File: config.mk
export PLATFORM = ihp-sg13g2
export DESIGN_NAME = dmem_arbiter_flat
export DESIGN_NICKNAME = d
export VERILOG_FILES = /design/src/rtl/dmem_arbiter_if.sv /design/src/rtl/dmem_arbiter.sv /design/src/flat_wrapper.sv
export SDC_FILE = /design/constraint.sdc
export NUM_CORES = 1
export LEC_CHECK = 0
export BUFFER_PORTS_ARGS = -buffer_cell sg13g2_buf_2
export CAP_MARGIN = 25
export CORE_ASPECT_RATIO = 1.4
export CORE_MARGIN = 20
export CORE_UTILIZATION = 33
export DETAILED_ROUTE_END_ITERATION = 12
export GPL_TIMING_DRIVEN = 0
export PLACE_DENSITY = 0.83
export RECOVER_POWER = 25
export SLEW_MARGIN = 10
export SYNTH_ARGS = -nofsm -noshare
export SYNTH_HDL_FRONTEND = slang
export SYNTH_SLANG_ARGS = --single-unit
export TNS_END_PERCENT = 50
File: constraint.sdc
create_clock -name ar_clk -period 1.3 [get_ports ar_clk]
set_input_delay 0.13 -clock ar_clk [delete_from_list [all_inputs] [get_ports ar_clk]]
set_output_delay 0.13 -clock ar_clk [all_outputs]
set_load 0.01 [all_outputs]
File: src/rtl/dmem_arbiter_if.sv
// rtl/dmem_arbiter_if.sv - signal bundle between requesters, arbiter and data memory
// Ports (signals):
//   p_*   : pipeline MEM-stage request, grant, stall and load return
//   d_*   : debug/loader request, grant and read return
//   mem_* : single-port data memory strobes, address, data
// Modports:
//   slave  : arbiter view (takes requests and mem_rdata, drives grants and mem strobes)
//   master : environment view (requesters plus memory)
interface dmem_arbiter_if #(
    parameter int DWIDTH     = 32,
    parameter int AWIDTH_MEM = 32
);
    logic                  p_req;
    logic                  p_we;
    logic [AWIDTH_MEM-1:0] p_addr;
    logic [DWIDTH-1:0]     p_wdata;
    logic                  p_gnt;
    logic                  p_stall;
    logic                  p_rvalid;
    logic [DWIDTH-1:0]     p_rdata;

    logic                  d_req;
    logic                  d_we;
    logic [AWIDTH_MEM-1:0] d_addr;
    logic [DWIDTH-1:0]     d_wdata;
    logic                  d_gnt;
    logic                  d_rvalid;
    logic [DWIDTH-1:0]     d_rdata;

    logic                  mem_ce;
    logic                  mem_wr_en;
    logic                  mem_rd_en;
    logic [AWIDTH_MEM-1:0] mem_addr;
    logic [DWIDTH-1:0]     mem_wdata;
    logic [DWIDTH-1:0]     mem_rdata;

    modport slave (
        input  p_req, p_we, p_addr, p_wdata,
        output p_gnt, p_stall, p_rvalid, p_rdata,
        input  d_req, d_we, d_addr, d_wdata,
        output d_gnt, d_rvalid, d_rdata,
        output mem_ce, mem_wr_en, mem_rd_en, mem_addr, mem_wdata,
        input  mem_rdata
    );

    modport master (
        output p_req, p_we, p_addr, p_wdata,
        input  p_gnt, p_stall, p_rvalid, p_rdata,
        output d_req, d_we, d_addr, d_wdata,
        input  d_gnt, d_rvalid, d_rdata,
        input  mem_ce, mem_wr_en, mem_rd_en, mem_addr, mem_wdata,
        output mem_rdata
    );
endinterface

File: src/rtl/dmem_arbiter.sv
// rtl/dmem_arbiter.sv - data memory arbiter, pipeline priority with debug starvation guard
// Ports:
//   ar_clk : clock shared with the data memory
//   ar_rst : synchronous active-high reset
//   bus    : dmem_arbiter_if.slave (p/d requester ports and memory strobes)
module dmem_arbiter #(
    parameter int DWIDTH     = 32,
    parameter int AWIDTH_MEM = 32,
    parameter int MAX_WAIT   = 4
) (
    input  logic           ar_clk,
    input  logic           ar_rst,
    dmem_arbiter_if.slave  bus
);
    localparam logic [3:0] MAX_CNT = 4'(MAX_WAIT);

    logic [3:0]            wait_cnt;
    logic                  tag_p;
    logic                  tag_d;
    logic                  starve;
    logic                  d_gnt_c;
    logic                  p_gnt_c;
    logic                  wr_c;
    logic                  rd_c;
    logic [AWIDTH_MEM-1:0] addr_c;
    logic [DWIDTH-1:0]     wdata_c;

    // Grants and the memory mux are purely combinational so an access
    // completes in the cycle it is granted. With no winner every strobe and
    // field is forced to 0.
    always_comb begin
        starve  = (wait_cnt == MAX_CNT);
        d_gnt_c = bus.d_req & (~bus.p_req | starve);
        p_gnt_c = bus.p_req & ~d_gnt_c;
        wr_c    = 1'b0;
        rd_c    = 1'b0;
        addr_c  = '0;
        wdata_c = '0;
        if (d_gnt_c) begin
            wr_c    = bus.d_we;
            rd_c    = ~bus.d_we;
            addr_c  = bus.d_addr;
            wdata_c = bus.d_wdata;
        end else if (p_gnt_c) begin
            wr_c    = bus.p_we;
            rd_c    = ~bus.p_we;
            addr_c  = bus.p_addr;
            wdata_c = bus.p_wdata;
        end
    end

    // wait_cnt counts consecutive cycles d asked and lost; it clears the
    // moment d wins or stops asking, so p regains priority right after a
    // forced d win. The owner tags mark which side issued last cycle's read.
    always_ff @(posedge ar_clk) begin
        if (ar_rst) begin
            wait_cnt <= 4'd0;
            tag_p    <= 1'b0;
            tag_d    <= 1'b0;
        end else begin
            if (bus.d_req && !d_gnt_c) begin
                wait_cnt <= starve ? wait_cnt : wait_cnt + 4'd1;
            end else begin
                wait_cnt <= 4'd0;
            end
            tag_p <= p_gnt_c & ~bus.p_we;
            tag_d <= d_gnt_c & ~bus.d_we;
        end
    end

    assign bus.p_gnt     = p_gnt_c;
    assign bus.d_gnt     = d_gnt_c;
    assign bus.p_stall   = bus.p_req & ~p_gnt_c;
    assign bus.mem_ce    = p_gnt_c | d_gnt_c;
    assign bus.mem_wr_en = wr_c;
    assign bus.mem_rd_en = rd_c;
    assign bus.mem_addr  = addr_c;
    assign bus.mem_wdata = wdata_c;

    // Memory output is already registered; rvalid alone qualifies the data.
    assign bus.p_rvalid  = tag_p;
    assign bus.d_rvalid  = tag_d;
    assign bus.p_rdata   = bus.mem_rdata;
    assign bus.d_rdata   = bus.mem_rdata;
endmodule

File: src/flat_wrapper.sv
// flat-port wrapper written by rule: the top's interface ports become plain ports
module dmem_arbiter_flat 
#(
    parameter int DWIDTH     = 32,
    parameter int AWIDTH_MEM = 32,
    parameter int MAX_WAIT   = 4
)
  (ar_clk, ar_rst, bus_p_req, bus_p_we, bus_p_addr, bus_p_wdata, bus_p_gnt, bus_p_stall, bus_p_rvalid, bus_p_rdata, bus_d_req, bus_d_we, bus_d_addr, bus_d_wdata, bus_d_gnt, bus_d_rvalid, bus_d_rdata, bus_mem_ce, bus_mem_wr_en, bus_mem_rd_en, bus_mem_addr, bus_mem_wdata, bus_mem_rdata);
  dmem_arbiter_if #(.DWIDTH(DWIDTH), .AWIDTH_MEM(AWIDTH_MEM)) bus_i ();
  input  logic ar_clk;
  input  logic ar_rst;
  input wire logic [$bits(bus_i.p_req)-1:0] bus_p_req;
  input wire logic [$bits(bus_i.p_we)-1:0] bus_p_we;
  input wire logic [$bits(bus_i.p_addr)-1:0] bus_p_addr;
  input wire logic [$bits(bus_i.p_wdata)-1:0] bus_p_wdata;
  output wire logic [$bits(bus_i.p_gnt)-1:0] bus_p_gnt;
  output wire logic [$bits(bus_i.p_stall)-1:0] bus_p_stall;
  output wire logic [$bits(bus_i.p_rvalid)-1:0] bus_p_rvalid;
  output wire logic [$bits(bus_i.p_rdata)-1:0] bus_p_rdata;
  input wire logic [$bits(bus_i.d_req)-1:0] bus_d_req;
  input wire logic [$bits(bus_i.d_we)-1:0] bus_d_we;
  input wire logic [$bits(bus_i.d_addr)-1:0] bus_d_addr;
  input wire logic [$bits(bus_i.d_wdata)-1:0] bus_d_wdata;
  output wire logic [$bits(bus_i.d_gnt)-1:0] bus_d_gnt;
  output wire logic [$bits(bus_i.d_rvalid)-1:0] bus_d_rvalid;
  output wire logic [$bits(bus_i.d_rdata)-1:0] bus_d_rdata;
  output wire logic [$bits(bus_i.mem_ce)-1:0] bus_mem_ce;
  output wire logic [$bits(bus_i.mem_wr_en)-1:0] bus_mem_wr_en;
  output wire logic [$bits(bus_i.mem_rd_en)-1:0] bus_mem_rd_en;
  output wire logic [$bits(bus_i.mem_addr)-1:0] bus_mem_addr;
  output wire logic [$bits(bus_i.mem_wdata)-1:0] bus_mem_wdata;
  input wire logic [$bits(bus_i.mem_rdata)-1:0] bus_mem_rdata;
  assign bus_i.p_req = bus_p_req;
  assign bus_i.p_we = bus_p_we;
  assign bus_i.p_addr = bus_p_addr;
  assign bus_i.p_wdata = bus_p_wdata;
  assign bus_p_gnt = bus_i.p_gnt;
  assign bus_p_stall = bus_i.p_stall;
  assign bus_p_rvalid = bus_i.p_rvalid;
  assign bus_p_rdata = bus_i.p_rdata;
  assign bus_i.d_req = bus_d_req;
  assign bus_i.d_we = bus_d_we;
  assign bus_i.d_addr = bus_d_addr;
  assign bus_i.d_wdata = bus_d_wdata;
  assign bus_d_gnt = bus_i.d_gnt;
  assign bus_d_rvalid = bus_i.d_rvalid;
  assign bus_d_rdata = bus_i.d_rdata;
  assign bus_mem_ce = bus_i.mem_ce;
  assign bus_mem_wr_en = bus_i.mem_wr_en;
  assign bus_mem_rd_en = bus_i.mem_rd_en;
  assign bus_mem_addr = bus_i.mem_addr;
  assign bus_mem_wdata = bus_i.mem_wdata;
  assign bus_i.mem_rdata = bus_mem_rdata;
  dmem_arbiter #(.DWIDTH(DWIDTH), .AWIDTH_MEM(AWIDTH_MEM), .MAX_WAIT(MAX_WAIT)) u_core (.ar_clk(ar_clk), .ar_rst(ar_rst), .bus(bus_i));
endmodule
==> run_results.csv, run 1 <==
group,metric,value,unit
run_status,status,"finished with violations",
run_status,violations,"negative setup slack",
routing,viasPerCell,4.81,
grt,antenna_found_initial,0,
logic_synthesis,synth_comb_area_leader,"buffers and inverters",
sta,min_period,1310,ps
placed_design,detailedPlace.worstSlack,-205,ps
die,core,0.00889,mm^2
logic_synthesis,synth_commonest_cells,"buf_1 (74), inv_1 (69), nor3_1 (68), a21o_1 (66), dfrbpq_1 (6)",
cells_and_area,register_area,301,um^2
grt,grt_first_pass_wirelength,22500,um
clock_tree,htree_levels,1,
power_and_ir_drop,irDropWorstVdd,1060,uV
worst_setup_path,arrival,1180,ps
worst_setup_path,worstReg2RegEnd,"u_core.bus.d_rvalid$_SDFF_PP0_",
logic_synthesis,synthFlopType,"dfrbpq_1",
die,rows,29,
worst_setup_path,reg2regPathDepth,6,
sta,slew_viol_final,0,
routing,wl,17300,um
sta,rsz0062_at_grt,"true",
cells_and_area,antenna_cells,0,
logic_synthesis,syn_avg_cell_area,9.67,um^2
worst_setup_path,r2r_start,"u_core.wait_cnt[2]$_SDFFE_PP0N_",
cells_and_area,syn2layout_area_growth,115,%
routing,drt_first_pass_iters,4,
power_and_ir_drop,p_total,1.16,mW
routing,wl_per_cell,27.6,um
logic_synthesis,muxShareOfSynthArea,0,%
sta,fanout_violations,0,
logic_synthesis,synth_area_leaders,"a21o_1 (27%), nor3_1 (20%), buf_1 (18%)",
sta,finalSetupTns,-19.2,ps
placed_design,placed_cell_area,0.00568,mm^2
sta,maxSlewHeadroom,90.5,%
placed_design,dp.cells,611,
worst_hold_path,min_to,"u_core.bus.d_rvalid$_SDFF_PP0_",
power_and_ir_drop,p_seq_share,22.0,%
grt,grt_usage,11.2,%
logic_synthesis,yosys_warnings,1,
power_and_ir_drop,p_int,0.778,mW
worst_hold_path,min_from,"ar_rst",
routing,first_iter_violations,190,
power_and_ir_drop,combPwrFrac,66.9,%
routing,vias,3013,
sta,setup_violations,4,
clock_tree,clkTransAtPathRegs,30,ps
power_and_ir_drop,switchingPower,0.386,mW
clock_tree,clk_path_buf_depth,2,
placed_design,gp_congestion,0.698,
logic_synthesis,synthXorXnorAreaFrac,0.950,%
worst_setup_path,path_class,"reg2out",
cells_and_area,fill_cells,416,
worst_setup_path,crit_path_start_kind,"register",
clock_tree,cts_buffers,3,
cells_and_area,drive_gt1_share,52.4,%
cells_and_area,instances_no_fill,626,
worst_setup_path,rrSetupSlack,340,ps
die,tapCellCount,0,
grt,grt_overflow_total,0,
clock_tree,root_buffer,"buf_4",
die,die_area,0.0187,mm^2
logic_synthesis,synth_cell_types,23,
die,die_y,154,um
routing,final_antenna_net_count,0,
sta,max_freq,763,MHz
worst_setup_path,cp-end-kind,"output port",
logic_synthesis,ys_seq_area_share,9.62,%
die,ioPinCount,302,
sta,worst_slack,-9.98,ps
logic_synthesis,mappedNetlistArea,0.00306,mm^2
sta,skew,0.812,ps
sta,worstMarginPinSlew,238,ps
grt,grt_max_degree,9,
power_and_ir_drop,p_per_area,177,mW/mm^2
power_and_ir_drop,switching_share,33.2,%
placed_design,portBuffers,269,
clock_tree,clock-sinks,6,
cells_and_area,final_nets,794,
grt,first_global_vias,2907,
clock_tree,cts_tree,"built",
routing,drcViolationCount,0,
sta,period_share,101,%
power_and_ir_drop,pwr-share-clk,11.1,%
worst_setup_path,cp_max_fo,8,
placed_design,dpl.hpwl,14600,um
die,initial_core_util,34.4,%
logic_synthesis,synth-seq-cells,6,
cells_and_area,multi_input_area,0.00194,mm^2
logic_synthesis,synth_top_area_cell,"a21o_1",
worst_hold_path,min_path_type,"in2reg",
logic_synthesis,synthMostInstantiatedCell,"buf_1",
worst_setup_path,cp.required,1170,ps
flow_run,maxCapViolCount,0,
logic_synthesis,synth_compound_area_share,28.8,%
logic_synthesis,synthSimpleGateAreaFrac,24.3,%
cells_and_area,stdcell_area,0.00658,mm^2
die,die_x,121,um
logic_synthesis,synth.top_cell.area_share,27.4,%
logic_synthesis,syn_inst,316,
worst_hold_path,whs_path_depth,2,
power_and_ir_drop,leakagePower,213,nW
clock_tree,clk_latency,160,ps
sta,hold_viol_final,0,
-- placed cells by master, fill, tap and decap left out --
cell type  count
and2_2         1
a21oi_1        2
dfrbpq_1       2
buf_16        11
nor3_1        29
nand3_1        2
xor2_1         1
nor2b_1        2
o21ai_1        1
inv_1         69
a21oi_2        1
buf_2        254
buf_8          9
nor4_1         1
nor2_2         1
buf_1        110
tiehi          6
nor3_2        39
xnor2_1        1
buf_4          7
nor2b_2        1
dfrbpq_2       4
nor2_1         3
nand3b_1       1
a21o_1        66
or2_1          1
nand2_1        1
-- logic make-up after synthesis --
family,Yosys count
other,1
buffers and inverters,155
AND/OR/NAND/NOR,82
AO/OA/AOI/OAI,70
XOR/XNOR,2
flip-flops,6
-- through the flow --
stage / hold slack [ps] / util, %
final: 102 / 74.0
after global routing: 104 / 74.0
after CTS: 94.6 / 68.8
after detailed placement: 263 / 63.9
after global placement: 259 / 62.2
after floorplan: 183 / -
-- layout make-up --
cell class	instances	share of cell area, %
Tie cell	6	0.662
Clock buffer	3	0.662
Buffer	85	12.9
Sequential cell	6	4.58
Timing Repair Buffer	303	46.0
Multi-Input combinational cell	154	29.5
Inverter	69	5.71
-- worst max-delay path: stages (launching register included) --
cell and delay, ps:
dfrbpq_2 190, nor2b_2 130, a21oi_2 120, buf_8 110
buf_16 80, buf_16 70, buf_16 70, nor3_2 80
a21o_1 90, buf_2 90
-- registers in the layout, indices dropped and copies added, names as in the netlist --
name,flops
u_core.bus.d_rvalid,1
u_core.bus.p_rvalid,1
u_core.wait_cnt,4
-- how the worst max path moves through the flow --
| stage | start | endpoint | cells after the start |
|---|---|---|---|
| floorplan | u_core.wait_cnt[0]$_SDFFE_PP0N_ | bus_mem_addr[23] | 7 |
| global placement | bus_d_req | bus_mem_wdata[30] | 7 |
| detailed placement | u_core.wait_cnt[1]$_SDFFE_PP0N_ | bus_mem_wdata[28] | 9 |
| CTS | u_core.wait_cnt[2]$_SDFFE_PP0N_ | bus_mem_wdata[17] | 9 |
| global route | u_core.wait_cnt[2]$_SDFFE_PP0N_ | bus_mem_wdata[15] | 9 |
| finish | u_core.wait_cnt[2]$_SDFFE_PP0N_ | bus_mem_wdata[21] | 9 |
-- what timing repair did --
action                                  in CTS  in global routing
gates cloned                                 0                  0
gates resized for setup                     50                 63
pin swaps                                   27                 10
hold endpoints to repair                     0                  0
hold buffers                                 0                  0
setup buffers                                6                  8
endpoints found under the setup margin      61                 59
-- metal layers --
metal   part of all wire, %  up-vias  GRT usage, %  routed length (um)
Metal1                    -     1558             -                   -
Metal2                   49     1364          26.6                8490
Metal3                   47       89          18.6                8170
Metal4                  3.6        2         0.522                 615
Metal5                0.012        -             0                   2
-- power by group through the flow --
stage	combinational (mW)	clock, mW	sequential [mW]
6_report	0.779	0.129	0.256
5_1_grt	0.834	0.144	0.256
4_1_cts	0.716	0.133	0.257
3_5_place_dp	0.662	0	0.258
3_3_place_gp	0.635	0	0.258
2_1_floorplan	0.285	0	0.258
No activity file was read; power rests on OpenSTA's default activity.
==> run 2: changes to the inputs <==
--- a/config.mk
+++ b/config.mk
@@ -5,6 +5,7 @@
 export SDC_FILE = /design/constraint.sdc
 export NUM_CORES = 1
 export LEC_CHECK = 0
+export ABC_CLOCK_PERIOD_IN_PS = 1300
 export BUFFER_PORTS_ARGS = -buffer_cell sg13g2_buf_2
 export CAP_MARGIN = 25
 export CORE_ASPECT_RATIO = 1.4
==> constraint.sdc (replaced) <==
create_clock -name ar_clk -period 1.3 [get_ports ar_clk]
set_input_delay 0.13 -clock ar_clk [delete_from_list [all_inputs] [get_ports ar_clk]]
set_output_delay 0.13 -clock ar_clk [all_outputs]
set_load 0.05 [all_outputs]
==> run_results.csv, run 2 (same netlist as run 1, synthesis figures left out) <==
group,metric,value,unit
run_status,status,"finished with violations",
run_status,violations,"negative setup slack",
die,core,0.00889,mm^2
cells_and_area,final_nets,797,
die,die_area,0.0187,mm^2
worst_setup_path,cp.required,1170,ps
die,ioPinCount,302,
cells_and_area,layout_common_cells,"buf_2 (192), buf_1 (110), inv_1 (69)",
routing,drt_first_pass_iters,4,
routing,drcViolationCount,0,
worst_setup_path,path_class,"reg2out",
routing,metal3_wirelength,8860,um
flow_run,maxCapViolCount,0,
die,initial_core_util,34.4,%
routing,first_iter_violations,283,
power_and_ir_drop,irDropWorstVdd,1720,uV
worst_setup_path,cp.buffers_inverters,4,
sta,max_freq,699,MHz
power_and_ir_drop,leakagePower,199,nW
worst_setup_path,cp_slowest_stage_delay,190,ps
sta,skew,1.29,ps
sta,worst_slack,-131,ps
die,die_y,154,um
grt,grt_overflow_total,0,
routing,vias,3290,
power_and_ir_drop,p_per_area,237,mW/mm^2
sta,slew_viol_final,0,
grt,first_global_vias,3013,
routing,viasPerCell,5.23,
placed_design,dpl.hpwl,14600,um
grt,grt_first_pass_wirelength,25100,um
worst_hold_path,min_path_type,"in2reg",
cells_and_area,final_common_cell,"buf_2",
clock_tree,clock-sinks,6,
cells_and_area,largest_reg_flops,4,
sta,hold_ws,101,ps
routing,wl_metal4,1150,um
sta,min_period,1430,ps
clock_tree,clkTransAtPathRegs,30,ps
worst_setup_path,cp-end-kind,"output port",
cells_and_area,antenna_cells,0,
placed_design,gp_congestion,0.698,
worst_setup_path,cp_common_cell,"buf_8",
clock_tree,cts_buffers,3,
grt,grt_usage,12.7,%
clock_tree,cts_tree,"built",
worst_setup_path,critPathTopFamily,"buffers and inverters",
routing,wl_metal2,9890,um
die,die_x,121,um
worst_setup_path,slowest_stage,"dfrbpq_2",
routing,wl,19900,um
sta,worstMarginPinSlew,242,ps
sta,fanout_violations,0,
sta,setup_violations,35,
clock_tree,root_buffer,"buf_4",
placed_design,portBuffers,269,
cells_and_area,fill_cells,304,
worst_setup_path,cp_cell_sequence,"nor2b_2, a21oi_2, buf_8, buf_1, buf_4, nor3_1, a21o_1, buf_8",
placed_design,detailedPlace.worstSlack,-262,ps
sta,rsz0062_at_grt,"true",
grt,grt_max_degree,9,
worst_setup_path,rrSetupSlack,250,ps
cells_and_area,syn2layout_area_growth,144,%
clock_tree,clk_path_buf_depth,2,
clock_tree,htree_levels,1,
worst_setup_path,cp_max_fo,8,
worst_setup_path,arrival,1300,ps
clock_tree,cts_hold_buf,0,
sta,maxSlewHeadroom,90.4,%
worst_setup_path,crit_path_start_kind,"register",
routing,final_antenna_net_count,0,
routing,wl_per_cell,31.6,um
clock_tree,clk_latency,160,ps
cells_and_area,regMostFlops,"u_core.wait_cnt",
sta,period_share,110,%
die,tapCellCount,0,
cells_and_area,drive_gt1_share,51.2,%
power_and_ir_drop,p_total,1.76,mW
die,rows,29,
sta,hold_viol_final,0,
grt,antenna_found_initial,0,
## run 2: changes by cell type in the layout (fill, tap and decap cells not counted)
cell,delta
buf_2,-62
buf_8,+47
buf_4,+14
nor3_1,+9
nor3_2,-9
buf_16,+4
## run 2: what timing repair did
action	in CTS	in global routing
setup buffers	6	11
endpoints found under the hold margin	0	0
resized for setup	149	66
endpoints found under the setup margin	64	66
pin swaps	26	10
gates cloned	0	0
## run 2: metrics by stage
step	TNS, ps	cells	instance area, um^2	utilization, %
3_3_place_gp	0	590	5530	62.2
2_1_floorplan	0	321	3090	-
4_1_cts	-1080	619	6780	76.3
5_1_grt	-4780	629	7440	83.7
6_report	-1590	629	7440	83.7
3_5_place_dp	-8440	611	5680	63.9
## run 2: path summary, 6_finish.rpt
check                             startpoint                              end  cells after the start
max          u_core.wait_cnt[2]$_SDFFE_PP0N_                 bus_mem_addr[25]                      8
min                                   ar_rst   u_core.bus.d_rvalid$_SDFF_PP0_                      2
max reg2reg  u_core.wait_cnt[2]$_SDFFE_PP0N_   u_core.bus.p_rvalid$_SDFF_PP0_                      8
min reg2reg  u_core.wait_cnt[0]$_SDFFE_PP0N_  u_core.wait_cnt[0]$_SDFFE_PP0N_                      1
## run 2: worst reg2reg max path: stages (launching register included)
cell      delay (ps)
dfrbpq_2         180
nor2b_2           90
a21oi_2          120
buf_8            110
buf_16            70
buf_1             80
buf_1             90
nor2_1            60
nor4_1           110
## run 2: layer usage
layer	vias up	global-route usage, %	share of wire (%)
Metal5	-	0	0
Metal2	1541	32.0	50
Metal3	177	19.6	45
Metal1	1572	-	-
Metal4	0	0.422	5.8
## run 2: power breakdown
group          internal [mW]  switching [mW]  total [mW]
registers              0.255         0.00163       0.256
clock network         0.0841          0.0484       0.133
logic                  0.621           0.754        1.37
total                  0.960           0.804        1.76
## run 2: final cells by class
cell class	count	area [um^2]	share of cell area, %
Multi-Input combinational cell	154	1880	25.2
Clock buffer	3	43.5	0.585
Buffer	84	900	12.1
Tie cell	6	43.5	0.585
Timing Repair Buffer	307	3900	52.4
Inverter	69	376	5.05
Sequential cell	6	301	4.05
==> run 3: changes to the inputs <==
--- a/config.mk
+++ b/config.mk
@@ -15,7 +15,6 @@
 export GPL_TIMING_DRIVEN = 0
 export PLACE_DENSITY = 0.83
 export RECOVER_POWER = 25
-export SLEW_MARGIN = 10
 export SYNTH_ARGS = -nofsm -noshare
 export SYNTH_HDL_FRONTEND = slang
 export SYNTH_SLANG_ARGS = --single-unit
==> constraint.sdc (replaced) <==
create_clock -name ar_clk -period 1.3 [get_ports ar_clk]
set_input_delay 0.26 -clock ar_clk [delete_from_list [all_inputs] [get_ports ar_clk]]
set_output_delay 0.26 -clock ar_clk [all_outputs]
set_load 0.05 [all_outputs]
==> run_results.csv, run 3 (same netlist as run 1, synthesis figures left out) <==
group,metric,value,unit
run_status,status,"finished with violations",
run_status,violations,"negative setup slack",
cells_and_area,postLayoutCoreUtil,85.5,%
cells_and_area,final_common_cell,"buf_2",
sta,worstMarginPinSlew,250,ps
sta,hold_ws,240,ps
worst_setup_path,r2r_start,"u_core.wait_cnt[0]$_SDFFE_PP0N_",
die,rows,29,
cells_and_area,register_area,299,um^2
grt,grt_first_pass_wirelength,25200,um
placed_design,detailedPlace.worstSlack,-489,ps
routing,first_iter_violations,259,
sta,period_share,115,%
worst_hold_path,whs_path_depth,2,
die,ioPinCount,302,
routing,drcViolationCount,0,
worst_setup_path,rrSetupSlack,290,ps
worst_setup_path,worstReg2RegEnd,"u_core.bus.p_rvalid$_SDFF_PP0_",
clock_tree,cts_buffers,3,
power_and_ir_drop,p_per_area,236,mW/mm^2
cells_and_area,drive_gt1_share,53.6,%
sta,hold_viol_final,0,
placed_design,dp.cells,611,
clock_tree,clkTransAtPathRegs,30,ps
die,initial_core_util,34.4,%
sta,maxSlewHeadroom,90.0,%
sta,worst_slack,-200,ps
routing,wl_per_cell,31.8,um
power_and_ir_drop,irDropWorstVdd,4580,uV
worst_setup_path,cp.required,1040,ps
cells_and_area,largest_reg_flops,4,
die,die_area,0.0187,mm^2
clock_tree,clk_latency,160,ps
worst_setup_path,cp_common_cell,"buf_16",
grt,grt_max_degree,9,
clock_tree,cts_hold_buf,0,
worst_setup_path,cp_max_fo,8,
sta,skew,3.02,ps
sta,finalSetupTns,-8580,ps
power_and_ir_drop,p_total,1.79,mW
die,tapCellCount,0,
worst_setup_path,crit_path_start_kind,"register",
die,core,0.00889,mm^2
worst_hold_path,min_path_type,"in2reg",
worst_setup_path,cp_cell_sequence,"nor2b_2, nand3_1, and2_2, buf_8, buf_16, buf_16, buf_16, a21o_1, buf_8",
routing,viasPerCell,5.28,
worst_hold_path,min_from,"ar_rst",
placed_design,portBuffers,269,
worst_setup_path,cp_slowest_stage_delay,190,ps
worst_setup_path,path_class,"reg2out",
routing,vias,3334,
cells_and_area,syn2layout_area_growth,149,%
grt,grt_usage,12.7,%
grt,grt_overflow_total,0,
clock_tree,root_buffer,"buf_4",
cells_and_area,layout_common_cells,"buf_2 (187), buf_1 (108), buf_8 (70)",
worst_setup_path,arrival,1240,ps
clock_tree,clock-sinks,6,
placed_design,placed_cell_area,0.00569,mm^2
worst_setup_path,slowest_stage,"dfrbpq_2",
cells_and_area,regMostFlops,"u_core.wait_cnt",
sta,rsz0062_at_grt,"true",
cells_and_area,antenna_cells,0,
die,die_x,121,um
die,die_y,154,um
grt,antenna_found_initial,0,
cells_and_area,instances_no_fill,631,
worst_setup_path,reg2regPathDepth,8,
worst_hold_path,min_to,"u_core.bus.d_rvalid$_SDFF_PP0_",
placed_design,gp_congestion,0.679,
power_and_ir_drop,leakagePower,189,nW
sta,fanout_violations,0,
worst_setup_path,cp-end-kind,"output port",
flow_run,maxCapViolCount,0,
clock_tree,cts_tree,"built",
cells_and_area,multi_input_area,0.00196,mm^2
routing,final_antenna_net_count,0,
cells_and_area,stdcell_area,0.00760,mm^2
clock_tree,htree_levels,1,
clock_tree,clk_path_buf_depth,2,
worst_setup_path,critPathTopFamily,"buffers and inverters",
cells_and_area,final_nets,799,
routing,drt_first_pass_iters,4,
sta,min_period,1500,ps
grt,first_global_vias,3038,
placed_design,dpl.hpwl,14600,um
sta,slew_viol_final,0,
routing,wl,20100,um
sta,setup_violations,64,
sta,max_freq,666,MHz
worst_setup_path,cp.buffers_inverters,5,
cells_and_area,fill_cells,312,
-- run 3: per-layer routing --
metal | track usage (%) | up-vias | routed length, um
Metal1 | - | 1576 | -
Metal2 | 32.9 | 1595 | 10400
Metal3 | 19.0 | 163 | 8620
Metal4 | 0.497 | 0 | 1080
Metal5 | 0 | - | 0
-- run 3: layout make-up --
type / instances / area share [%]
timing repair buffer: 308 / 53.0
sequential: 6 / 3.94
buffer: 85 / 11.2
clock buffer: 3 / 0.573
tie: 6 / 0.573
multi-input combinational: 154 / 25.8
inverter: 69 / 4.97
-- run 3: worst max path at each step --
| stage | startpoint | to | slack [ps] | depth (start not counted) |
|---|---|---|---|---|
| floorplan | u_core.wait_cnt[0]$_SDFFE_PP0N_ | bus_mem_wdata[22] | 70 | 6 |
| global placement | bus_d_req | bus_mem_wdata[30] | -140 | 7 |
| detailed placement | bus_p_req | bus_mem_wdata[26] | -490 | 10 |
| CTS | u_core.wait_cnt[2]$_SDFFE_PP0N_ | bus_mem_wdata[3] | -190 | 9 |
| global route | u_core.wait_cnt[2]$_SDFFE_PP0N_ | bus_mem_wdata[7] | -260 | 9 |
| finish | u_core.wait_cnt[2]$_SDFFE_PP0N_ | bus_mem_addr[30] | -200 | 9 |
-- run 3: where the power goes --
group	switching, mW	internal (mW)
clock	0.0461	0.0840
combinational	0.766	0.640
sequential	0.00191	0.255
-- run 3: what timing repair did --
| action | in CTS | in global routing |
|---|---|---|
| setup buffers | 11 | 7 |
| endpoints found under the setup margin | 70 | 70 |
| pin swaps | 28 | 18 |
| gates cloned | 0 | 0 |
| resized for setup | 206 | 38 |
